Note: the PDK is modified. The flow below ran on ASAP7 with modified .lib files, in which the cells' delays, pin capacitances and power were randomly rescaled. The results are therefore not those of the original ASAP7. The other PDK files (.lef, .gds, wire RC) are unchanged.

[config.mk]
export PLATFORM = asap7
export DESIGN_NAME = demux_flit_route_ctrl
export DESIGN_NICKNAME = d
export VERILOG_FILES = /design/src/rtl/demux_flit_route_ctrl.sv
export SDC_FILE = /design/constraint.sdc
export NUM_CORES = 1
export LEC_CHECK = 0
export BUFFER_PORTS_ARGS = -buffer_cell BUFx2_ASAP7_75t_R
export CAP_MARGIN = 20
export CORE_MARGIN = 1.2
export CORE_UTILIZATION = 56
export CORNER = TC
export DETAILED_ROUTE_END_ITERATION = 12
export GPL_TIMING_DRIVEN = 0
export PLACE_DENSITY = 0.81
export SLEW_MARGIN = 0
export SYNTH_ARGS = -nofsm -noshare
export SYNTH_HDL_FRONTEND = slang
export SYNTH_SLANG_ARGS = --single-unit
export TC_NLDM_LIB_FILES = /design/modified/asap7sc7p5t_AO_RVT_TT_nldm_211120.lib /design/modified/asap7sc7p5t_INVBUF_RVT_TT_nldm_220122.lib /design/modified/asap7sc7p5t_OA_RVT_TT_nldm_211120.lib /design/modified/asap7sc7p5t_SIMPLE_RVT_TT_nldm_211120.lib /design/modified/asap7sc7p5t_SEQ_RVT_TT_nldm_220123.lib
[constraint.sdc]
# times in ps, capacitances in fF
create_clock -name clk -period 490 [get_ports clk]
set_input_delay 98 -clock clk [delete_from_list [all_inputs] [get_ports clk]]
set_output_delay 98 -clock clk [all_outputs]
set_load 0.5 [all_outputs]
[src/rtl/demux_flit_route_ctrl.sv]
// Wormhole route controller for a 1x4 flit demux: head decode, path lock and per-output credits.
// Define ROUTE_CTRL_STATS_EN to add per-port completed-packet counters on pktCount.
module demux_flit_route_ctrl #(
    parameter int flitWidth   = 14,
    parameter int creditDepth = 4,
    parameter int creditWidth = 3
) (
    input  logic                 clk,
    input  logic                 rstN,
    input  logic                 inValid,
    output logic                 inReady,
    input  logic [flitWidth-1:0] inputFlit,
    output logic [1:0]           select,
    output logic [flitWidth-1:0] outFlit,
    output logic [3:0]           outValid,
    input  logic [3:0]           creditReturn,
    output logic                 busy
`ifdef ROUTE_CTRL_STATS_EN
    ,
    output logic [63:0]          pktCount
`endif
);
    typedef enum logic {IDLE, LOCKED} state_t;
    typedef enum logic [1:0] {
        BODY   = 2'b00,
        HEAD   = 2'b01,
        TAIL   = 2'b10,
        SINGLE = 2'b11
    } flit_type_t;

    localparam logic [creditWidth-1:0] CreditFull = creditWidth'(creditDepth);
    localparam logic [creditWidth-1:0] CreditOne  = creditWidth'(1);

    state_t                 state, state_next;
    logic [1:0]             locked_port, locked_port_next;
    logic [creditWidth-1:0] credit [4];
    flit_type_t             flit_type;
    logic [1:0]             dest;
    logic [1:0]             xfer_port;
    logic                   ready;
    logic                   xfer;
    logic [3:0]             take;

    assign flit_type = flit_type_t'(inputFlit[flitWidth-1 -: 2]);
    assign dest      = inputFlit[1:0];

    // NOTE: every signal written here gets a default first so no path through the case infers a latch.
    always_comb begin
        state_next       = state;
        locked_port_next = locked_port;
        xfer_port        = dest;
        ready            = 1'b0;
        case (state)
            IDLE: begin
                // Body/tail flits here are a protocol error and are simply left unconsumed.
                ready = inValid && (flit_type == HEAD || flit_type == SINGLE)
                        && (credit[dest] != '0);
                if (ready && flit_type == HEAD) begin
                    state_next       = LOCKED;
                    locked_port_next = dest;
                end
            end
            LOCKED: begin
                // Any non-tail flit, including a stray head or single, continues the locked packet.
                xfer_port = locked_port;
                ready     = inValid && (credit[locked_port] != '0);
                if (ready && flit_type == TAIL) begin
                    state_next = IDLE;
                end
            end
            default: state_next = IDLE;
        endcase
    end

    assign inReady = ready;
    assign xfer    = ready;
    assign take    = xfer ? (4'b0001 << xfer_port) : 4'b0000;
    assign busy    = (state == LOCKED);

    // NOTE: sequential state uses non-blocking assignments so every flop samples pre-edge values.
    always_ff @(posedge clk or negedge rstN) begin
        if (!rstN) begin
            state       <= IDLE;
            locked_port <= '0;
            select      <= '0;
            outFlit     <= '0;
            outValid    <= '0;
        end else begin
            state       <= state_next;
            locked_port <= locked_port_next;
            outValid    <= take;
            if (xfer) begin
                select  <= xfer_port;
                outFlit <= inputFlit;
            end
        end
    end

    // NOTE: the credit array is plain flops, not RAM, so every entry is reset to a full window.
    always_ff @(posedge clk or negedge rstN) begin
        if (!rstN) begin
            for (int i = 0; i < 4; i++) credit[i] <= CreditFull;
        end else begin
            for (int i = 0; i < 4; i++) begin
                if (take[i] && !creditReturn[i]) begin
                    credit[i] <= credit[i] - CreditOne;
                end else if (!take[i] && creditReturn[i] && credit[i] != CreditFull) begin
                    credit[i] <= credit[i] + CreditOne;
                end
            end
        end
    end

`ifdef ROUTE_CTRL_STATS_EN
    logic [15:0] pkt_cnt [4];
    logic        pkt_end;

    // A packet completes on a single in IDLE or a tail in LOCKED.
    assign pkt_end = (state == IDLE && flit_type == SINGLE) || (state == LOCKED && flit_type == TAIL);

    always_ff @(posedge clk or negedge rstN) begin
        if (!rstN) begin
            for (int i = 0; i < 4; i++) pkt_cnt[i] <= '0;
        end else begin
            for (int i = 0; i < 4; i++) begin
                if (take[i] && pkt_end && pkt_cnt[i] != 16'hFFFF) begin
                    pkt_cnt[i] <= pkt_cnt[i] + 16'd1;
                end
            end
        end
    end

    assign pktCount = {pkt_cnt[3], pkt_cnt[2], pkt_cnt[1], pkt_cnt[0]};
`endif

endmodule

[asap7_excerpts/config.mk]
# From asap7/config.mk (excerpt)
# The design's config.mk overrides what is set with ?=.
export DONT_USE_CELLS          = *x1p*_ASAP7* *xp*_ASAP7*
export DONT_USE_CELLS          += SDF* ICG*
export IO_PLACER_H             ?= M4
export IO_PLACER_V             ?= M5
export MIN_ROUTING_LAYER       ?= M2
export MIN_CLK_ROUTING_LAYER   ?= M4
export MAX_ROUTING_LAYER       ?= M7
[asap7_excerpts/tech.lef]
# From asap7/lef/asap7_tech_1x_201209.lef (excerpt)
LAYER M2
  TYPE ROUTING ;
  DIRECTION HORIZONTAL ;
  WIDTH 0.018 ;
  PITCH 0.045 0.036 ;
END M2
LAYER M3
  TYPE ROUTING ;
  DIRECTION VERTICAL ;
  PITCH 0.036 ;
  WIDTH 0.018 ;
END M3
LAYER M4
  TYPE ROUTING ;
  DIRECTION HORIZONTAL ;
  PITCH 0.048 ;
  WIDTH 0.024 ;
END M4
LAYER M5
  TYPE ROUTING ;
  DIRECTION VERTICAL ;
  PITCH 0.048 ;
  WIDTH 0.024 ;
END M5
LAYER M6
  TYPE ROUTING ;
  DIRECTION HORIZONTAL ;
  PITCH 0.064 ;
  WIDTH 0.032 ;
END M6
LAYER M7
  TYPE ROUTING ;
  DIRECTION VERTICAL ;
  PITCH 0.064 ;
  WIDTH 0.032 ;
  TYPE ROUTING ;
  DIRECTION VERTICAL ;
END M7
# From asap7/lef/asap7sc7p5t_28_R_1x_220121a.lef (excerpt)
SITE asap7sc7p5t
  CLASS CORE ;
  SIZE 0.054 BY 0.270 ;
END asap7sc7p5t
[asap7_excerpts/setRC.tcl]
# From asap7/setRC.tcl (excerpt)
# Resistance in kohm and capacitance in fF, per um of wire. Final timing uses extracted values instead.
set_layer_rc -layer M2 -resistance 4.62311E-02 -capacitance 1.84542E-01
set_layer_rc -layer M3 -resistance 3.63251E-02 -capacitance 1.53955E-01
set_layer_rc -layer M4 -resistance 2.03083E-02 -capacitance 1.89434E-01
set_layer_rc -layer M5 -resistance 1.93005E-02 -capacitance 1.71593E-01
set_layer_rc -layer M6 -resistance 1.18619E-02 -capacitance 1.76146E-01
set_layer_rc -layer M7 -resistance 1.25311E-02 -capacitance 1.47030E-01
set_wire_rc -signal -resistance 3.23151E-02 -capacitance 1.73323E-01
set_wire_rc -clock -resistance 5.13971E-02 -capacitance 1.44549E-01
[asap7_excerpts/modified/cells.lib]
/* modified .lib: these are not the original PDK's values */
/* Excerpt of the modified library that the flow read. It holds, for a selection of cell families,
   the type with the most instances after synthesis of the first run. It also covers part of the
   worst setup path after layout of the first run. Some of that path's arcs have their delay table,
   with only the index points near the path's slews and loads. Of an arc's conditions, only those
   that set its delay on the path are kept. The other tables are samples, cut to their first index
   points. Units and nominal conditions, the same in each file, are given once. Everything else is
   left out. */
/* /design/modified/asap7sc7p5t_AO_RVT_TT_nldm_211120.lib (modified) */
library (asap7sc7p5t_AO_RVT_TT_nldm_211120) {
  delay_model : table_lookup;
  capacitive_load_unit (1,ff);
  leakage_power_unit : "1pW";
  time_unit : "1ps";
  voltage_unit : "1V";
  nom_voltage : 0.7;
  lu_table_template (delay_template_7x7_x1) {
    variable_1 : input_net_transition;
    variable_2 : total_output_net_capacitance;
  }
  power_lut_template (power_template_7x7_x1) {
    variable_1 : input_transition_time;
    variable_2 : total_output_net_capacitance;
  }
  cell (AO21x1_ASAP7_75t_R) {
    area : 0.08748;
    leakage_power () {
      value : 148.026;
    }
    pin (Y) {
      direction : output;
      function : "(A1 * A2) + (B)";
      internal_power () {
        related_pin : "B";
        when : "(!A1 * !A2)";
        rise_power (power_template_7x7_x1) {
          index_1 ("5, 10");
          index_2 ("0.72, 1.44, 2.88");
          values ( \
            "0.0980398, 0.101972, 0.105192", \
            "0.0940046, 0.0977149, 0.101053" \
          );
        }
      }
    }
    pin (A1) {
      direction : input;
      capacitance : 0.389217;
    }
    pin (A2) {
      direction : input;
      capacitance : 0.399014;
    }
    pin (B) {
      direction : input;
      capacitance : 0.399516;
    }
  }
  cell (AO32x1_ASAP7_75t_R) {
    area : 0.11664;
    pin (Y) {
      direction : output;
      function : "(A1 * A2 * A3) + (B1 * B2)";
      timing () {
        related_pin : "B2";
        timing_sense : positive_unate;
        timing_type : combinational;
        when : "(A1 * A2 * !A3 * B1)";
        cell_fall (delay_template_7x7_x1) {
          index_1 ("10, 20");
          index_2 ("0.72, 1.44, 2.88");
          values ( \
            "53.6058, 59.7286, 69.9544", \
            "59.1368, 65.2797, 75.5081" \
          );
        }
      }
    }
    pin (A1) {
      direction : input;
      capacitance : 0.351679;
    }
    pin (A2) {
      direction : input;
      capacitance : 0.29181;
    }
    pin (A3) {
      direction : input;
      capacitance : 0.325729;
    }
    pin (B1) {
      direction : input;
      capacitance : 0.310136;
    }
    pin (B2) {
      direction : input;
      capacitance : 0.280793;
    }
  }
}
/* /design/modified/asap7sc7p5t_INVBUF_RVT_TT_nldm_220122.lib (modified) */
library (asap7sc7p5t_INVBUF_RVT_TT_nldm_211120) {
  lu_table_template (delay_template_7x7_x1) {
    variable_1 : input_net_transition;
    variable_2 : total_output_net_capacitance;
  }
  power_lut_template (power_template_7x7_x1) {
    variable_1 : input_transition_time;
    variable_2 : total_output_net_capacitance;
  }
  cell (BUFx2_ASAP7_75t_R) {
    area : 0.0729;
    leakage_power () {
      value : 218.282;
    }
    pin (Y) {
      direction : output;
      function : "A";
    }
    pin (A) {
      direction : input;
      capacitance : 0.491537;
    }
  }
  cell (BUFx6f_ASAP7_75t_R) {
    area : 0.1458;
    pin (Y) {
      direction : output;
      function : "A";
      timing () {
        related_pin : "A";
        timing_sense : positive_unate;
        timing_type : combinational;
        cell_rise (delay_template_7x7_x1) {
          index_1 ("40, 80");
          index_2 ("2.88, 5.76");
          values ( \
            "27.6755, 30.4536", \
            "35.2882, 38.1966" \
          );
        }
      }
    }
    pin (A) {
      direction : input;
      capacitance : 1.10664;
    }
  }
  cell (INVx1_ASAP7_75t_R) {
    area : 0.04374;
    leakage_power () {
      value : 57.2979;
    }
    pin (Y) {
      direction : output;
      function : "!A";
      timing () {
        related_pin : "A";
        timing_sense : negative_unate;
        timing_type : combinational;
        cell_fall (delay_template_7x7_x1) {
          index_1 ("5, 10, 20");
          index_2 ("0.72, 1.44");
          values ( \
            "7.26627, 10.1594", \
            "9.33275, 12.2931", \
            "12.2284, 16.1829" \
          );
        }
      }
      internal_power () {
        related_pin : "A";
        rise_power (power_template_7x7_x1) {
          index_1 ("5, 10");
          index_2 ("0.72, 1.44");
          values ( \
            "0.0717298, 0.0736066", \
            "0.0685798, 0.0703504" \
          );
        }
      }
    }
    pin (A) {
      direction : input;
      capacitance : 0.576533;
    }
  }
}
/* /design/modified/asap7sc7p5t_OA_RVT_TT_nldm_211120.lib (modified) */
library (asap7sc7p5t_OA_RVT_TT_nldm_211120) {
  lu_table_template (delay_template_7x7_x1) {
    variable_1 : input_net_transition;
    variable_2 : total_output_net_capacitance;
  }
  cell (OA21x2_ASAP7_75t_R) {
    area : 0.10206;
    leakage_power () {
      value : 309.41;
    }
    pin (Y) {
      direction : output;
      function : "(A1 * B) + (A2 * B)";
      timing () {
        related_pin : "A1";
        timing_sense : positive_unate;
        timing_type : combinational;
        cell_rise (delay_template_7x7_x1) {
          index_1 ("5, 10, 20");
          index_2 ("1.44, 2.88, 5.76");
          values ( \
            "25.6626, 30.1495, 37.9372", \
            "27.513, 31.9968, 39.7749", \
            "31.5404, 35.9562, 43.748" \
          );
        }
      }
    }
    pin (A1) {
      direction : input;
      capacitance : 0.504762;
    }
    pin (A2) {
      direction : input;
      capacitance : 0.532251;
    }
    pin (B) {
      direction : input;
      capacitance : 0.521115;
    }
  }
}
/* /design/modified/asap7sc7p5t_SIMPLE_RVT_TT_nldm_211120.lib (modified) */
library (asap7sc7p5t_SIMPLE_RVT_TT_nldm_211120) {
  lu_table_template (delay_template_7x7_x1) {
    variable_1 : input_net_transition;
    variable_2 : total_output_net_capacitance;
  }
  cell (AND2x2_ASAP7_75t_R) {
    area : 0.08748;
    leakage_power () {
      value : 164.765;
    }
    pin (Y) {
      direction : output;
      function : "(A * B)";
    }
    pin (A) {
      direction : input;
      capacitance : 0.357661;
    }
    pin (B) {
      direction : input;
      capacitance : 0.389478;
    }
  }
  cell (AND5x1_ASAP7_75t_R) {
    area : 0.11664;
    pin (Y) {
      direction : output;
      function : "(A * B * C * D * E)";
      timing () {
        related_pin : "B";
        timing_sense : positive_unate;
        timing_type : combinational;
        cell_fall (delay_template_7x7_x1) {
          index_1 ("5, 10, 20");
          index_2 ("5.76, 11.52");
          values ( \
            "41.254, 62.6433", \
            "43.3165, 64.7001", \
            "47.5763, 68.9691" \
          );
        }
      }
      timing () {
        related_pin : "E";
        timing_sense : positive_unate;
        timing_type : combinational;
        cell_rise (delay_template_7x7_x1) {
          index_1 ("10, 20, 40");
          index_2 ("5.76, 11.52");
          values ( \
            "70.2433, 97.0819", \
            "72.0576, 98.8874", \
            "74.9677, 101.819" \
          );
        }
      }
    }
    pin (A) {
      direction : input;
      capacitance : 0.381436;
    }
    pin (B) {
      direction : input;
      capacitance : 0.34607;
    }
    pin (C) {
      direction : input;
      capacitance : 0.345383;
    }
    pin (D) {
      direction : input;
      capacitance : 0.346448;
    }
    pin (E) {
      direction : input;
      capacitance : 0.373718;
    }
  }
  cell (NAND2x1_ASAP7_75t_R) {
    area : 0.08748;
    leakage_power () {
      value : 107.658;
    }
    pin (Y) {
      direction : output;
      function : "(!A) + (!B)";
      timing () {
        related_pin : "A";
        timing_sense : negative_unate;
        timing_type : combinational;
        cell_rise (delay_template_7x7_x1) {
          index_1 ("5, 10, 20");
          index_2 ("0.72, 1.44, 2.88");
          values ( \
            "13.3865, 17.2103, 24.6684", \
            "15.5993, 19.5487, 26.9819", \
            "20.3184, 24.1933, 31.7186" \
          );
        }
      }
    }
    pin (A) {
      direction : input;
      capacitance : 0.752539;
    }
    pin (B) {
      direction : input;
      capacitance : 0.752652;
    }
  }
  cell (NOR2x1_ASAP7_75t_R) {
    area : 0.08748;
    leakage_power () {
      value : 84.5247;
    }
    pin (Y) {
      direction : output;
      function : "(!A * !B)";
      timing () {
        related_pin : "A";
        timing_sense : negative_unate;
        timing_type : combinational;
        cell_rise (delay_template_7x7_x1) {
          index_1 ("5, 10");
          index_2 ("0.72, 1.44");
          values ( \
            "9.8759, 12.8614", \
            "11.4759, 14.4849" \
          );
        }
      }
    }
    pin (A) {
      direction : input;
      capacitance : 0.89121;
    }
    pin (B) {
      direction : input;
      capacitance : 0.90529;
    }
  }
  cell (OR3x1_ASAP7_75t_R) {
    area : 0.08748;
    leakage_power () {
      value : 115.58;
    }
    pin (Y) {
      direction : output;
      function : "(A) + (B) + (C)";
      timing () {
        related_pin : "A";
        timing_sense : positive_unate;
        timing_type : combinational;
        cell_rise (delay_template_7x7_x1) {
          index_1 ("5, 10, 20");
          index_2 ("0.72, 1.44");
          values ( \
            "15.1674, 18.6561", \
            "17.0777, 20.5598", \
            "20.3552, 23.8457" \
          );
        }
      }
    }
    pin (A) {
      direction : input;
      capacitance : 0.538273;
    }
    pin (B) {
      direction : input;
      capacitance : 0.503286;
    }
    pin (C) {
      direction : input;
      capacitance : 0.503547;
    }
  }
  cell (TIEHIx1_ASAP7_75t_R) {
    area : 0.04374;
    leakage_power () {
      value : 1.66598;
    }
    pin (H) {
      direction : output;
      function : "1";
    }
  }
  cell (XNOR2x2_ASAP7_75t_R) {
    area : 0.16038;
    leakage_power () {
      value : 380.825;
    }
    pin (Y) {
      direction : output;
      function : "(A * B) + (!A * !B)";
      timing () {
        related_pin : "A";
        timing_sense : positive_unate;
        timing_type : combinational;
        when : "B";
        cell_rise (delay_template_7x7_x1) {
          index_1 ("5, 10, 20");
          index_2 ("1.44, 2.88, 5.76");
          values ( \
            "23.4613, 27.4207, 34.2203", \
            "24.6983, 28.6572, 35.4582", \
            "27.1069, 31.0527, 37.8284" \
          );
        }
      }
    }
    pin (A) {
      direction : input;
      capacitance : 0.894843;
    }
    pin (B) {
      direction : input;
      capacitance : 0.86512;
    }
  }
}
/* /design/modified/asap7sc7p5t_SEQ_RVT_TT_nldm_220123.lib (modified) */
library (asap7sc7p5t_SEQ_RVT_TT_nldm_220123) {
  lu_table_template (delay_template_7x7) {
    variable_1 : input_net_transition;
    variable_2 : total_output_net_capacitance;
  }
  power_lut_template (passive_power_template_7x1) {
    variable_1 : input_transition_time;
  }
  cell (DFFASRHQNx1_ASAP7_75t_R) {
    area : 0.37908;
    leakage_power () {
      value : 279.898;
    }
    pin (QN) {
      direction : output;
      function : "IQN";
      timing () {
        related_pin : "CLK";
        timing_sense : non_unate;
        timing_type : rising_edge;
        cell_rise (delay_template_7x7) {
          index_1 ("10, 20, 40");
          index_2 ("0.72, 1.44, 2.88");
          values ( \
            "80.0462, 87.8754, 100.763", \
            "85.1128, 92.9681, 105.842", \
            "93.5373, 101.369, 114.259" \
          );
        }
      }
    }
    pin (CLK) {
      direction : input;
      capacitance : 0.416609;
      internal_power () {
        when : "(!D * !RESETN * !SETN * !QN)";
        rise_power (passive_power_template_7x1) {
          index_1 ("5, 10");
          values ( \
            "0.248323, 0.24562" \
          );
        }
      }
    }
    pin (D) {
      direction : input;
      capacitance : 0.505511;
    }
    pin (RESETN) {
      direction : input;
      capacitance : 0.665811;
    }
    pin (SETN) {
      direction : input;
      capacitance : 0.971505;
    }
    ff (IQN,IQNN) {
      clear : "!SETN";
      clocked_on : "CLK";
      next_state : "!D";
      preset : "!RESETN";
    }
  }
}
(results with the modified .lib)
Cells and area after synthesis of the first run, for the excerpt's cell types
instances and area
  cell type                      number  area (um^2)
  INVx1                          44      1.925
  DFFASRHQNx1                    35      13.268
  AO21x1                         24      2.100
  NOR2x1                         18      1.575
  BUFx2                          17      1.239
  XNOR2x2                        9       1.443
  AND2x2                         9       0.787
  NAND2x1                        9       0.787
  OA21x2                         7       0.714
  OR3x1                          4       0.350
  AND5x1                         3       0.350
  AO32x1                         3       0.350
  BUFx6f                         1       0.146
  TIEHIx1                        1       0.044
  types not in the excerpt (16)  33      3.864
  total                          217     28.941

Cell delays on the worst setup path of the routed design of the first run
Extracted parasitics: loads include the wires, and delays are computed at the effective capacitance, not at the whole load.

start of the path
  path type = reg-to-output
  clock arrival at the launching flip-flop = 54.9 ps

arcs
  cell type    pins     edges       wire delay to the input (ps)  slew at the input (ps)  fanout  load capacitance (fF)  arc delay (ps)
  DFFASRHQNx1  CLK->QN  rise->rise  0.0                           32.3                    2       1.83                   101.6
  BUFx6f       A->Y     rise->rise  0.2                           45.6                    4       2.45                   28.2
  AND5x1       E->Y     rise->rise  0.4                           10.5                    1       0.74                   46.9
  INVx1        A->Y     rise->fall  0.1                           19.8                    1       0.57                   11.4
  AND5x1       B->Y     fall->fall  0.1                           11.3                    2       1.13                   26.7
  AO32x1       B2->Y    fall->fall  0.1                           14.7                    1       0.70                   56.1
  BUFx3        A->Y     fall->fall  0.1                           20.7                    3       3.26                   27.7
  BUFx3        A->Y     fall->fall  0.6                           14.2                    1       0.67                   20.9

end of the path
  arrival time = 376.1 ps
  data required time = 392.0 ps
  path slack = 15.9 ps

(results with the modified .lib)
==> flow_summary_export.csv, run 1 <==
group,metric,value,unit
outcome,status,"finished, final reports clean",
floorplanning,die_w,9.59,µm
timing,finClkSkew,4.49,ps
timing,final_max_slew_viol_count,0,
yosys,syn_area,28.9,µm²
global_route,grt_usage,7.24,%
timing,fin_crit,474,ps
routing,first_iter_violations,58,
flow_run,drv_cap,0,
clocking,cts_hold_buf,0,
floorplanning,start_util,57.8,%
clocking,htree_levels,2,
cells_and_area,nNetsFinal,328,
routing,drt.antenna.violating_nets,0,
worst_setup_path,worstSetupStartpointType,"flop",
floorplanning,die_area,91.9,µm²
global_route,first_global_vias,1948,
yosys,yosysWarnings,1,
routing,m2_length,182,µm
place,dpl_cell_area,35.0,µm²
power,ir_worst_vdd,2.29,mV
timing,finalCritPeriodShare,96.7,%
yosys,synthCells,217,
power,leakage,30.0,nW
cells_and_area,area_delta_synth_final,25.0,%
routing,detail_route.wl_per_cell,1.41,µm
routing,vias,2060,
clocking,cts_num_sinks,35,
timing,final_hold_viol_count,0,
timing,setup-violations-final,0,
timing,worst_pin_slew,159,ps
routing,viasPerCell,5.72,
cells_and_area,antenna_cells,0,
clocking,cts_made_buffers,5,
yosys,synth_ff_type,"DFFASRHQNx1",
routing,wl_m4,51,µm
cells_and_area,utilization,72.3,%
worst_setup_path,critPathSlowestCell,"DFFASRHQNx1",
yosys,yosysSeqAreaShare,45.8,%
timing,fin_tns_setup,0,ps
worst_setup_path,crit_chain,"BUFx6f -> AND5x1 -> INVx1 -> AND5x1 -> AO32x1 -> BUFx3 -> BUFx3",
routing,drc,0,
timing,max_freq,2110,MHz
floorplanning,core_area,50.0,µm²
routing,drt_wl_total,509,µm
floorplanning,ios,43,
place,place_congestion,0.525,
worst_setup_path,crit_arrival,376,ps
worst_setup_path,endpoint_kind,"output pin",
clocking,cts-root-buf,"BUFx2",
min_path,holdCritPathClass,"in -> async",
clocking,clk_latency,56,ps
yosys,avgSynthCellArea,0.133,µm²
floorplanning,die_h,9.59,µm
worst_setup_path,crit_type,"reg -> out",
cells_and_area,stdcell_area,36.2,µm²
worst_setup_path,critical_path.max_fanout,4,
worst_setup_path,cpPeakStageDelay,102,ps
power,p_per_area,11700,nW/µm²
global_route,grt_pass1_wl,847,µm
clocking,cts_tree,"done",
clocking,cts_buffer_depth,2,
timing,slew_headroom,50.2,%
routing,m3_length,241,µm
clocking,path_clk_slew,33,ps
yosys,async_flop_share,100,%
routing,dr.pass1.iters,2,
yosys,synth-seq-cells,35,
yosys,synth.distinct_cells,30,
global_route,grt_max_degree,36,
floorplanning,rows,26,
cells_and_area,layout-drive-gt1-share,35.1,%
worst_setup_path,critPathRequiredTime,392,ps
global_route,grt-ovfl-total,0,
place,hpwl,373,µm
place,port_buffers,42,
timing,whs,45.7,ps
-- where the power goes --
group | internal [mW] | total (mW) | switching (mW) | leakage, nW
Sequential | 0.132 | 0.165 | 0.0328 | 5.86
Clock | 0.0180 | 0.0430 | 0.0250 | 1.26
Combinational | 0.116 | 0.214 | 0.0987 | 22.9
-- layout make-up --
class,instances,area (µm²)
well taps,52,1.52
plain buffers,20,1.59
fillers,297,13.9
tie cells,35,1.53
multi-input cells,115,11.8
flip-flops and latches,35,13.3
inverters,44,1.92
repair buffers,51,3.88
clock buffers,8,0.714
-- kinds of logic after synthesis --
kind of cell / Yosys count / share of synthesized area (%)
buffers and inverters: 66 / 13.4
and+or+nand+nor: 61 / 19.4
AOI/OAI and AO/OA: 42 / 14.6
DFF: 35 / 45.8
xor gates and xnor gates: 12 / 6.70
other: 1 / 0.151
-- metal layers --
layer | part of all wire [%] | vias to the layer above | GRT usage, %
M1 | - | 818 | -
M3 | 47 | 106 | 14.1
M2 | 36 | 1099 | 15.3
M6 | 0 | 0 | 0
M7 | 0 | - | 0
M4 | 10 | 35 | 2.95
M5 | 6.5 | 2 | 3.21
-- stage by stage --
| stage | worst slack, ps | cells | power [mW] |
|---|---|---|---|
| 6_report | 15.9 | 360 | 0.423 |
| 5_1_grt | -0.266 | 360 | 0.443 |
| 4_1_cts | -6.00 | 359 | 0.426 |
| 3_5_place_dp | 2.47 | 345 | 0.375 |
| 3_3_place_gp | 6.44 | 345 | 0.371 |
| 2_1_floorplan | 44.8 | 251 | 0.328 |
-- timing repair --
item,4_1_cts,5_1_grt
gates cloned,1,0
setup buffers,6,2
endpoints found under the setup margin,1,21
resized for setup,1,1
pin swaps,2,3
-- sequential cells by signal, indices dropped and copies added, names as in the netlist --
register / flops
busy: 1
credit: 12
select: 2
outFlit: 14
locked_port: 2
outValid: 4
-- cell usage after synthesis, types with 3 or more instances --
master	count	share of area (%)
OR3x1	4	1.2
NOR2x1	18	5.4
AND5x1	3	1.2
XNOR2x2	9	5.0
DFFASRHQNx1	35	46
AO21x1	24	7.3
AO32x1	3	1.2
AND2x2	9	2.7
INVx1	44	6.6
BUFx2	17	4.3
OA21x2	7	2.5
AND3x1	8	2.4
NAND2x1	9	2.7
AND4x1	7	2.5
-- critical path, delay by kind of cell (launching register included) --
family                 cells  cell delay, ps
AOI/OAI and AO/OA          1              56
DFF                        1             102
buffers and inverters      4              88
and+or+nand+nor            2              74
-- placed cells by master (no fill, tap or decap), types with 2 or more instances in the layout --
cell / instances
AND2x2: 9
AND3x1: 8
AND4x1: 7
AND5x1: 3
AO21x1: 24
AO22x1: 2
AO32x1: 3
AOI21x1: 2
BUFx2: 66
BUFx3: 9
BUFx4f: 2
DFFASRHQNx1: 35
INVx1: 44
NAND2x1: 9
NOR2x1: 18
OA21x2: 7
OR3x1: 4
TIEHIx1: 35
XNOR2x2: 9
XOR2x2: 2
-- worst paths after layout --
kind	startpoint	end	slack (ps)	depth (start not counted)
setup / recovery	credit[0]	inReady	16	7
hold / removal	rstN	outFlit[6]	46	1
max in group asynchronous	rstN	credit[8]	343	1
setup reg to reg	credit[0]	credit[8]	20	10
min in group clk	inputFlit[1]	locked_port[1]	63	2
hold reg to reg	select[0]	select[0]	98	2
(Power assumes the default switching activity.)
==> run 2, diff against run 1 <==
--- a/config.mk
+++ b/config.mk
@@ -14,3 +14,4 @@
 export GPL_TIMING_DRIVEN = 0
-export PLACE_DENSITY = 0.81
+export PLACE_DENSITY_LB_ADDON = 0.2
+export REMOVE_ABC_BUFFERS = 1
 export SLEW_MARGIN = 0
==> constraint.sdc (replaced) <==
# times in ps, capacitances in fF
create_clock -name clk -period 490 [get_ports clk]
set_input_delay 73.5 -clock clk [delete_from_list [all_inputs] [get_ports clk]]
set_output_delay 73.5 -clock clk [all_outputs]
set_load 0.5 [all_outputs]
(results with the modified .lib)
==> flow_summary_export.csv, run 2 (synthesis results as in run 1) <==
group,metric,value,unit
timing,fin_crit,477,ps
place,hpwl,352,µm
clocking,cts_made_buffers,5,
worst_setup_path,worstSetupStartpointType,"flop",
clocking,htree_levels,2,
cells_and_area,multi_input_area,11.9,µm²
timing,final_max_slew_viol_count,0,
routing,dr.pass1.iters,3,
global_route,grt_max_degree,36,
floorplanning,rows,26,
global_route,grt-ovfl-total,0,
routing,wl_m4,40,µm
floorplanning,core_area,50.0,µm²
global_route,grt_pass1_wl,776,µm
floorplanning,start_util,57.8,%
power,p_comb_share,48.9,%
timing,fin_tns_setup,0,ps
power,p_per_area,11500,nW/µm²
cells_and_area,layout-drive-gt1-share,32.0,%
worst_setup_path,crit_arrival,512,ps
power,p_seq_share,40.6,%
timing,finClkSkew,4.72,ps
clocking,cts_tree,"done",
cells_and_area,top_register,"outFlit",
power,internal_power,0.254,mW
worst_setup_path,crit_family,"compound AO/OA/AOI/OAI gates",
floorplanning,die_area,91.9,µm²
place,port_buffers,42,
clocking,cts_buffer_depth,2,
flow_run,drv_cap,0,
floorplanning,die_w,9.59,µm
min_path,holdCritPathClass,"in -> async",
cells_and_area,seq_area,13.3,µm²
routing,drc,0,
global_route,grt_usage,6.64,%
worst_setup_path,crit_top_cell,"AND5x1",
timing,max_freq,2100,MHz
worst_setup_path,critical_path.max_fanout,18,
routing,viasPerCell,5.73,
cells_and_area,fin_cells,343,
power,power_switching,0.150,mW
worst_setup_path,critPathRequiredTime,524,ps
cells_and_area,largestRegisters,"outFlit (14), credit (12), outValid (4)",
worst_setup_path,path_buf_inv,3,
routing,drt.antenna.violating_nets,0,
cells_and_area,fillers,283,
routing,m2_length,168,µm
routing,detail_route.wl_per_cell,1.40,µm
timing,whs,19.5,ps
power,leakage,28.9,nW
floorplanning,die_h,9.59,µm
timing,slew_headroom,48.0,%
clocking,cts_num_sinks,35,
power,p_total,0.404,mW
place,place_congestion,0.505,
power,pwr-share-clk,10.5,%
clocking,cts-root-buf,"BUFx2",
global_route,first_global_vias,1833,
routing,drt_wl_total,479,µm
cells_and_area,antenna_cells,0,
worst_setup_path,critPathSlowestCell,"DFFASRHQNx1",
timing,setup-violations-final,0,
cells_and_area,final_cell_mix,"49 x BUFx2, 44 x INVx1, 35 x DFFASRHQNx1, 35 x TIEHIx1, 24 x AO21x1",
cells_and_area,area_delta_synth_final,21.9,%
worst_setup_path,endpoint_kind,"flop",
worst_setup_path,reg2reg_setup_slack,13,ps
clocking,path_clk_slew,32,ps
worst_setup_path,crit_chain,"AND5x1 -> INVx1 -> AND5x1 -> AO32x2 -> BUFx10 -> BUFx12f -> AND4x1 -> AO32x1 -> XNOR2x2",
cells_and_area,final_common_cell,"BUFx2",
routing,m3_length,229,µm
power,p_sw_share,37.0,%
timing,final_hold_viol_count,0,
worst_setup_path,cpPeakStageDelay,108,ps
outcome,status,"finished, final reports clean",
cells_and_area,largest_reg_flops,14,
floorplanning,ios,43,
place,place_inst,325,
timing,finalCritPeriodShare,97.4,%
timing,worst_pin_slew,166,ps
routing,first_iter_violations,28,
routing,vias,1965,
power,ir_worst_vdd,2.02,mV
worst_setup_path,crit_type,"reg -> reg",
cells_and_area,nNetsFinal,311,
clocking,clk_latency,56,ps
run 2: cell count changes in the layout (fill, tap and decap cells not counted):
cell,change
BUFx4f,-2
BUFx2,-17
AO32x2,+1
BUFx3,+1
AO32x1,-1
NAND3x1,-1
BUFx12f,+1
BUFx6f,-1
BUFx10,+1
NAND3x2,+1
run 2: final timing paths:
kind,start,end,cells past startpoint
max in group asynchronous,rstN,credit[11],1
max reg2reg,credit[2],credit[8],9
min reg2reg,select[0],select[0],2
max,credit[2],credit[8],9
min in group clk,inputFlit[10],outFlit[10],2
min,rstN,outFlit[6],1
run 2: worst reg2reg max path, stage by stage (launching register included):
cell and delay [ps]:
DFFASRHQNx1 108, AND5x1 54, INVx1 11, AND5x1 31, AO32x2 71, BUFx10 33, BUFx12f 24, AND4x1 27
AO32x1 62, XNOR2x2 34
run 2: power groups by stage:
stage | Clock, mW | Sequential [mW] | Combinational (mW)
2_1_floorplan | 0 | 0.167 | 0.132
3_3_place_gp | 0 | 0.172 | 0.169
3_5_place_dp | 0 | 0.173 | 0.175
4_1_cts | 0.0434 | 0.164 | 0.193
5_1_grt | 0.0468 | 0.167 | 0.211
6_report | 0.0425 | 0.164 | 0.198
run 2: timing repair:
action / 4_1_cts / 5_1_grt
pin swaps: 2 / 7
hold buffers: 0 / 0
setup endpoints to repair: 4 / 2
gates resized for setup: 0 / 2
setup buffers: 8 / 3
run 2: per-layer routing:
| layer | global-route usage (%) | up-vias |
|---|---|---|
| M4 | 2.13 | 37 |
| M7 | 0 | - |
| M6 | 0 | 0 |
| M1 | - | 783 |
| M3 | 13.3 | 103 |
| M2 | 13.8 | 1040 |
| M5 | 3.40 | 2 |
run 2: final cells by class:
| cell class | count | share of cell area, % |
|---|---|---|
| clock buffers | 8 | 2.03 |
| inverters | 44 | 5.46 |
| repair buffers | 54 | 12.5 |
| tie cells | 35 | 4.34 |
| multi-input cells | 115 | 33.8 |
| flip-flops and latches | 35 | 37.6 |
| well taps | 52 | 4.30 |
run 2: metrics by stage:
step,area (µm²),util (%),setup slack (ps)
floorplan,28.5,-,-202
global placement,33.1,66.1,-268
detailed placement,33.5,66.9,-65.6
CTS,34.9,69.8,6.23
global route,35.3,70.5,-1.38
finish,35.3,70.5,12.9
==> run 3, diff against run 2 <==
CORE_MARGIN = default   (was 1.2)
SETUP_SLACK_MARGIN = 30.0   (was default)
clock period = 453 ps   (was 490 ps; I/O delays follow)
(results with the modified .lib)
==> flow_summary_export.csv, run 3 (synthesis results as in run 1) <==
group,metric,value,unit
worst_setup_path,critPathRequiredTime,385,ps
worst_setup_path,crit_family,"flip-flops",
floorplanning,die_w,9.19,µm
power,internal_power,0.308,mW
worst_setup_path,worstSetupStartpointType,"flop",
worst_setup_path,crit_arrival,399,ps
worst_setup_path,cpPeakStageDelay,112,ps
routing,first_iter_violations,45,
place,dp_slack,-73.5,ps
cells_and_area,area_delta_synth_final,29.2,%
power,ir_worst_vdd,2.67,mV
cells_and_area,largestRegisters,"outFlit (14), credit (12), outValid (4)",
routing,detail_route.wl_per_cell,1.47,µm
clocking,cts-root-buf,"BUFx2",
outcome,violations,"setup timing",
cells_and_area,nNetsFinal,320,
cells_and_area,largest_reg_flops,14,
power,power_switching,0.179,mW
power,p_comb_share,50.5,%
global_route,grt_pass1_wl,836,µm
outcome,status,"complete, but fails checks",
worst_setup_path,path_buf_inv,2,
clocking,cts_made_buffers,5,
routing,dr.pass1.iters,3,
floorplanning,die_h,9.19,µm
routing,drt_wl_total,519,µm
cells_and_area,final_common_cell,"BUFx2",
clocking,cts_num_sinks,35,
timing,finClkSkew,5.54,ps
place,port_buffers,42,
power,p_seq_share,36.9,%
timing,fin_crit,467,ps
timing,final_hold_viol_count,0,
global_route,grt_max_degree,36,
global_route,grt_usage,7.72,%
timing,slew_headroom,49.9,%
worst_setup_path,crit_type,"reg -> out",
clocking,cts_tree,"done",
floorplanning,ios,43,
place,hpwl,345,µm
floorplanning,start_util,57.8,%
min_path,holdCritPathClass,"in -> async",
cells_and_area,multi_input_area,12.4,µm²
clocking,htree_levels,2,
power,p_per_area,13000,nW/µm²
cells_and_area,antenna_cells,0,
routing,viasPerCell,5.85,
worst_setup_path,critical_path.max_fanout,5,
timing,setup-violations-final,5,
floorplanning,die_area,84.4,µm²
routing,drt.antenna.violating_nets,0,
global_route,first_global_vias,1915,
timing,final_max_slew_viol_count,0,
timing,rsz0062_at_grt,"yes",
cells_and_area,fillers,244,
routing,vias,2060,
timing,worst_pin_slew,160,ps
power,p_sw_share,36.7,%
worst_setup_path,endpoint_kind,"output pin",
worst_setup_path,crit_chain,"AND3x1 -> AND3x1 -> AOI21x1 -> AO32x2 -> BUFx6f -> BUFx6f",
cells_and_area,layout-drive-gt1-share,37.3,%
clocking,clk_latency,59,ps
place,dpl_cell_area,33.4,µm²
global_route,grt-ovfl-total,0,
clocking,cts_hold_buf,0,
cells_and_area,final_cell_mix,"46 x BUFx2, 43 x INVx1, 35 x DFFASRHQNx1, 35 x TIEHIx1, 24 x AO21x1",
timing,worst_slack,-14.0,ps
routing,drc,0,
place,place_congestion,0.511,
floorplanning,rows,26,
cells_and_area,top_register,"outFlit",
clocking,cts_buffer_depth,2,
flow_run,drv_cap,0,
clocking,path_clk_slew,34,ps
cells_and_area,seq_area,13.3,µm²
cells_and_area,stdcell_area,37.4,µm²
power,p_total,0.486,mW
floorplanning,core_area,50.0,µm²
timing,max_freq,2140,MHz
power,leakage,34.2,nW
power,pwr-share-clk,12.5,%
timing,finalCritPeriodShare,103,%
worst_setup_path,critPathSlowestCell,"DFFASRHQNx1",
==> run 3: cell count changes in the layout (fill, tap and decap cells not counted), sizes merged <==
cell  change
BUF       +9
==> run 3: per-layer routing <==
layer	routed length [µm]	vias to the layer above	part of all wire, %	global-route usage (%)
M7	0	-	0	0
M6	0	0	0	0
M5	33	0	6.4	3.90
M4	45	41	8.7	2.01
M3	269	138	52	15.8
M2	170	1079	33	16.1
M1	-	802	-	-
==> run 3: power by group through the flow <==
stage	clock, mW	sequential [mW]	combinational [mW]
after global placement	0	0.186	0.182
after detailed placement	0	0.187	0.188
after floorplan	0	0.181	0.142
final	0.0608	0.180	0.246
after global routing	0.0635	0.183	0.259
after CTS	0.0611	0.179	0.230
==> run 3: final timing paths <==
kind	to	from	cells past startpoint	slack (ps)
worst max-delay path	inReady	credit[6]	6	-14
worst min-delay path	outValid[0]	rstN	1	12
worst max register to register	credit[5]	credit[6]	8	-11
worst min register to register	select[1]	select[1]	2	99
max in group asynchronous	credit[8]	rstN	1	340
min in group clk	outFlit[10]	inputFlit[10]	2	30
==> run 3: stage by stage <==
step	hold WS, ps	setup TNS (ps)	util [%]	cells
6_report	12.4	-41.5	74.7	352
5_1_grt	11.4	-144	74.7	352
2_1_floorplan	27.7	-5014	-	229
4_1_cts	14.8	-43.4	73.1	347
3_5_place_dp	85.3	-673	66.8	325
3_3_place_gp	85.4	-7042	66.1	323
==> run 3: area by class of cell <==
class	count	area share, %
Sequential cell	35	35.5
Multi-Input combinational cell	115	33.2
Timing Repair Buffer	63	15.2
Inverter	44	5.19
Tie cell	35	4.09
Tap cell	52	4.05
Clock buffer	8	2.77
==> run 3: what timing repair did <==
| item | in CTS | in global routing |
|---|---|---|
| setup buffers | 13 | 5 |
| setup endpoints to repair | 32 | 27 |
| gates cloned | 1 | 0 |
| pin swaps | 9 | 14 |
| resized for setup | 16 | 7 |
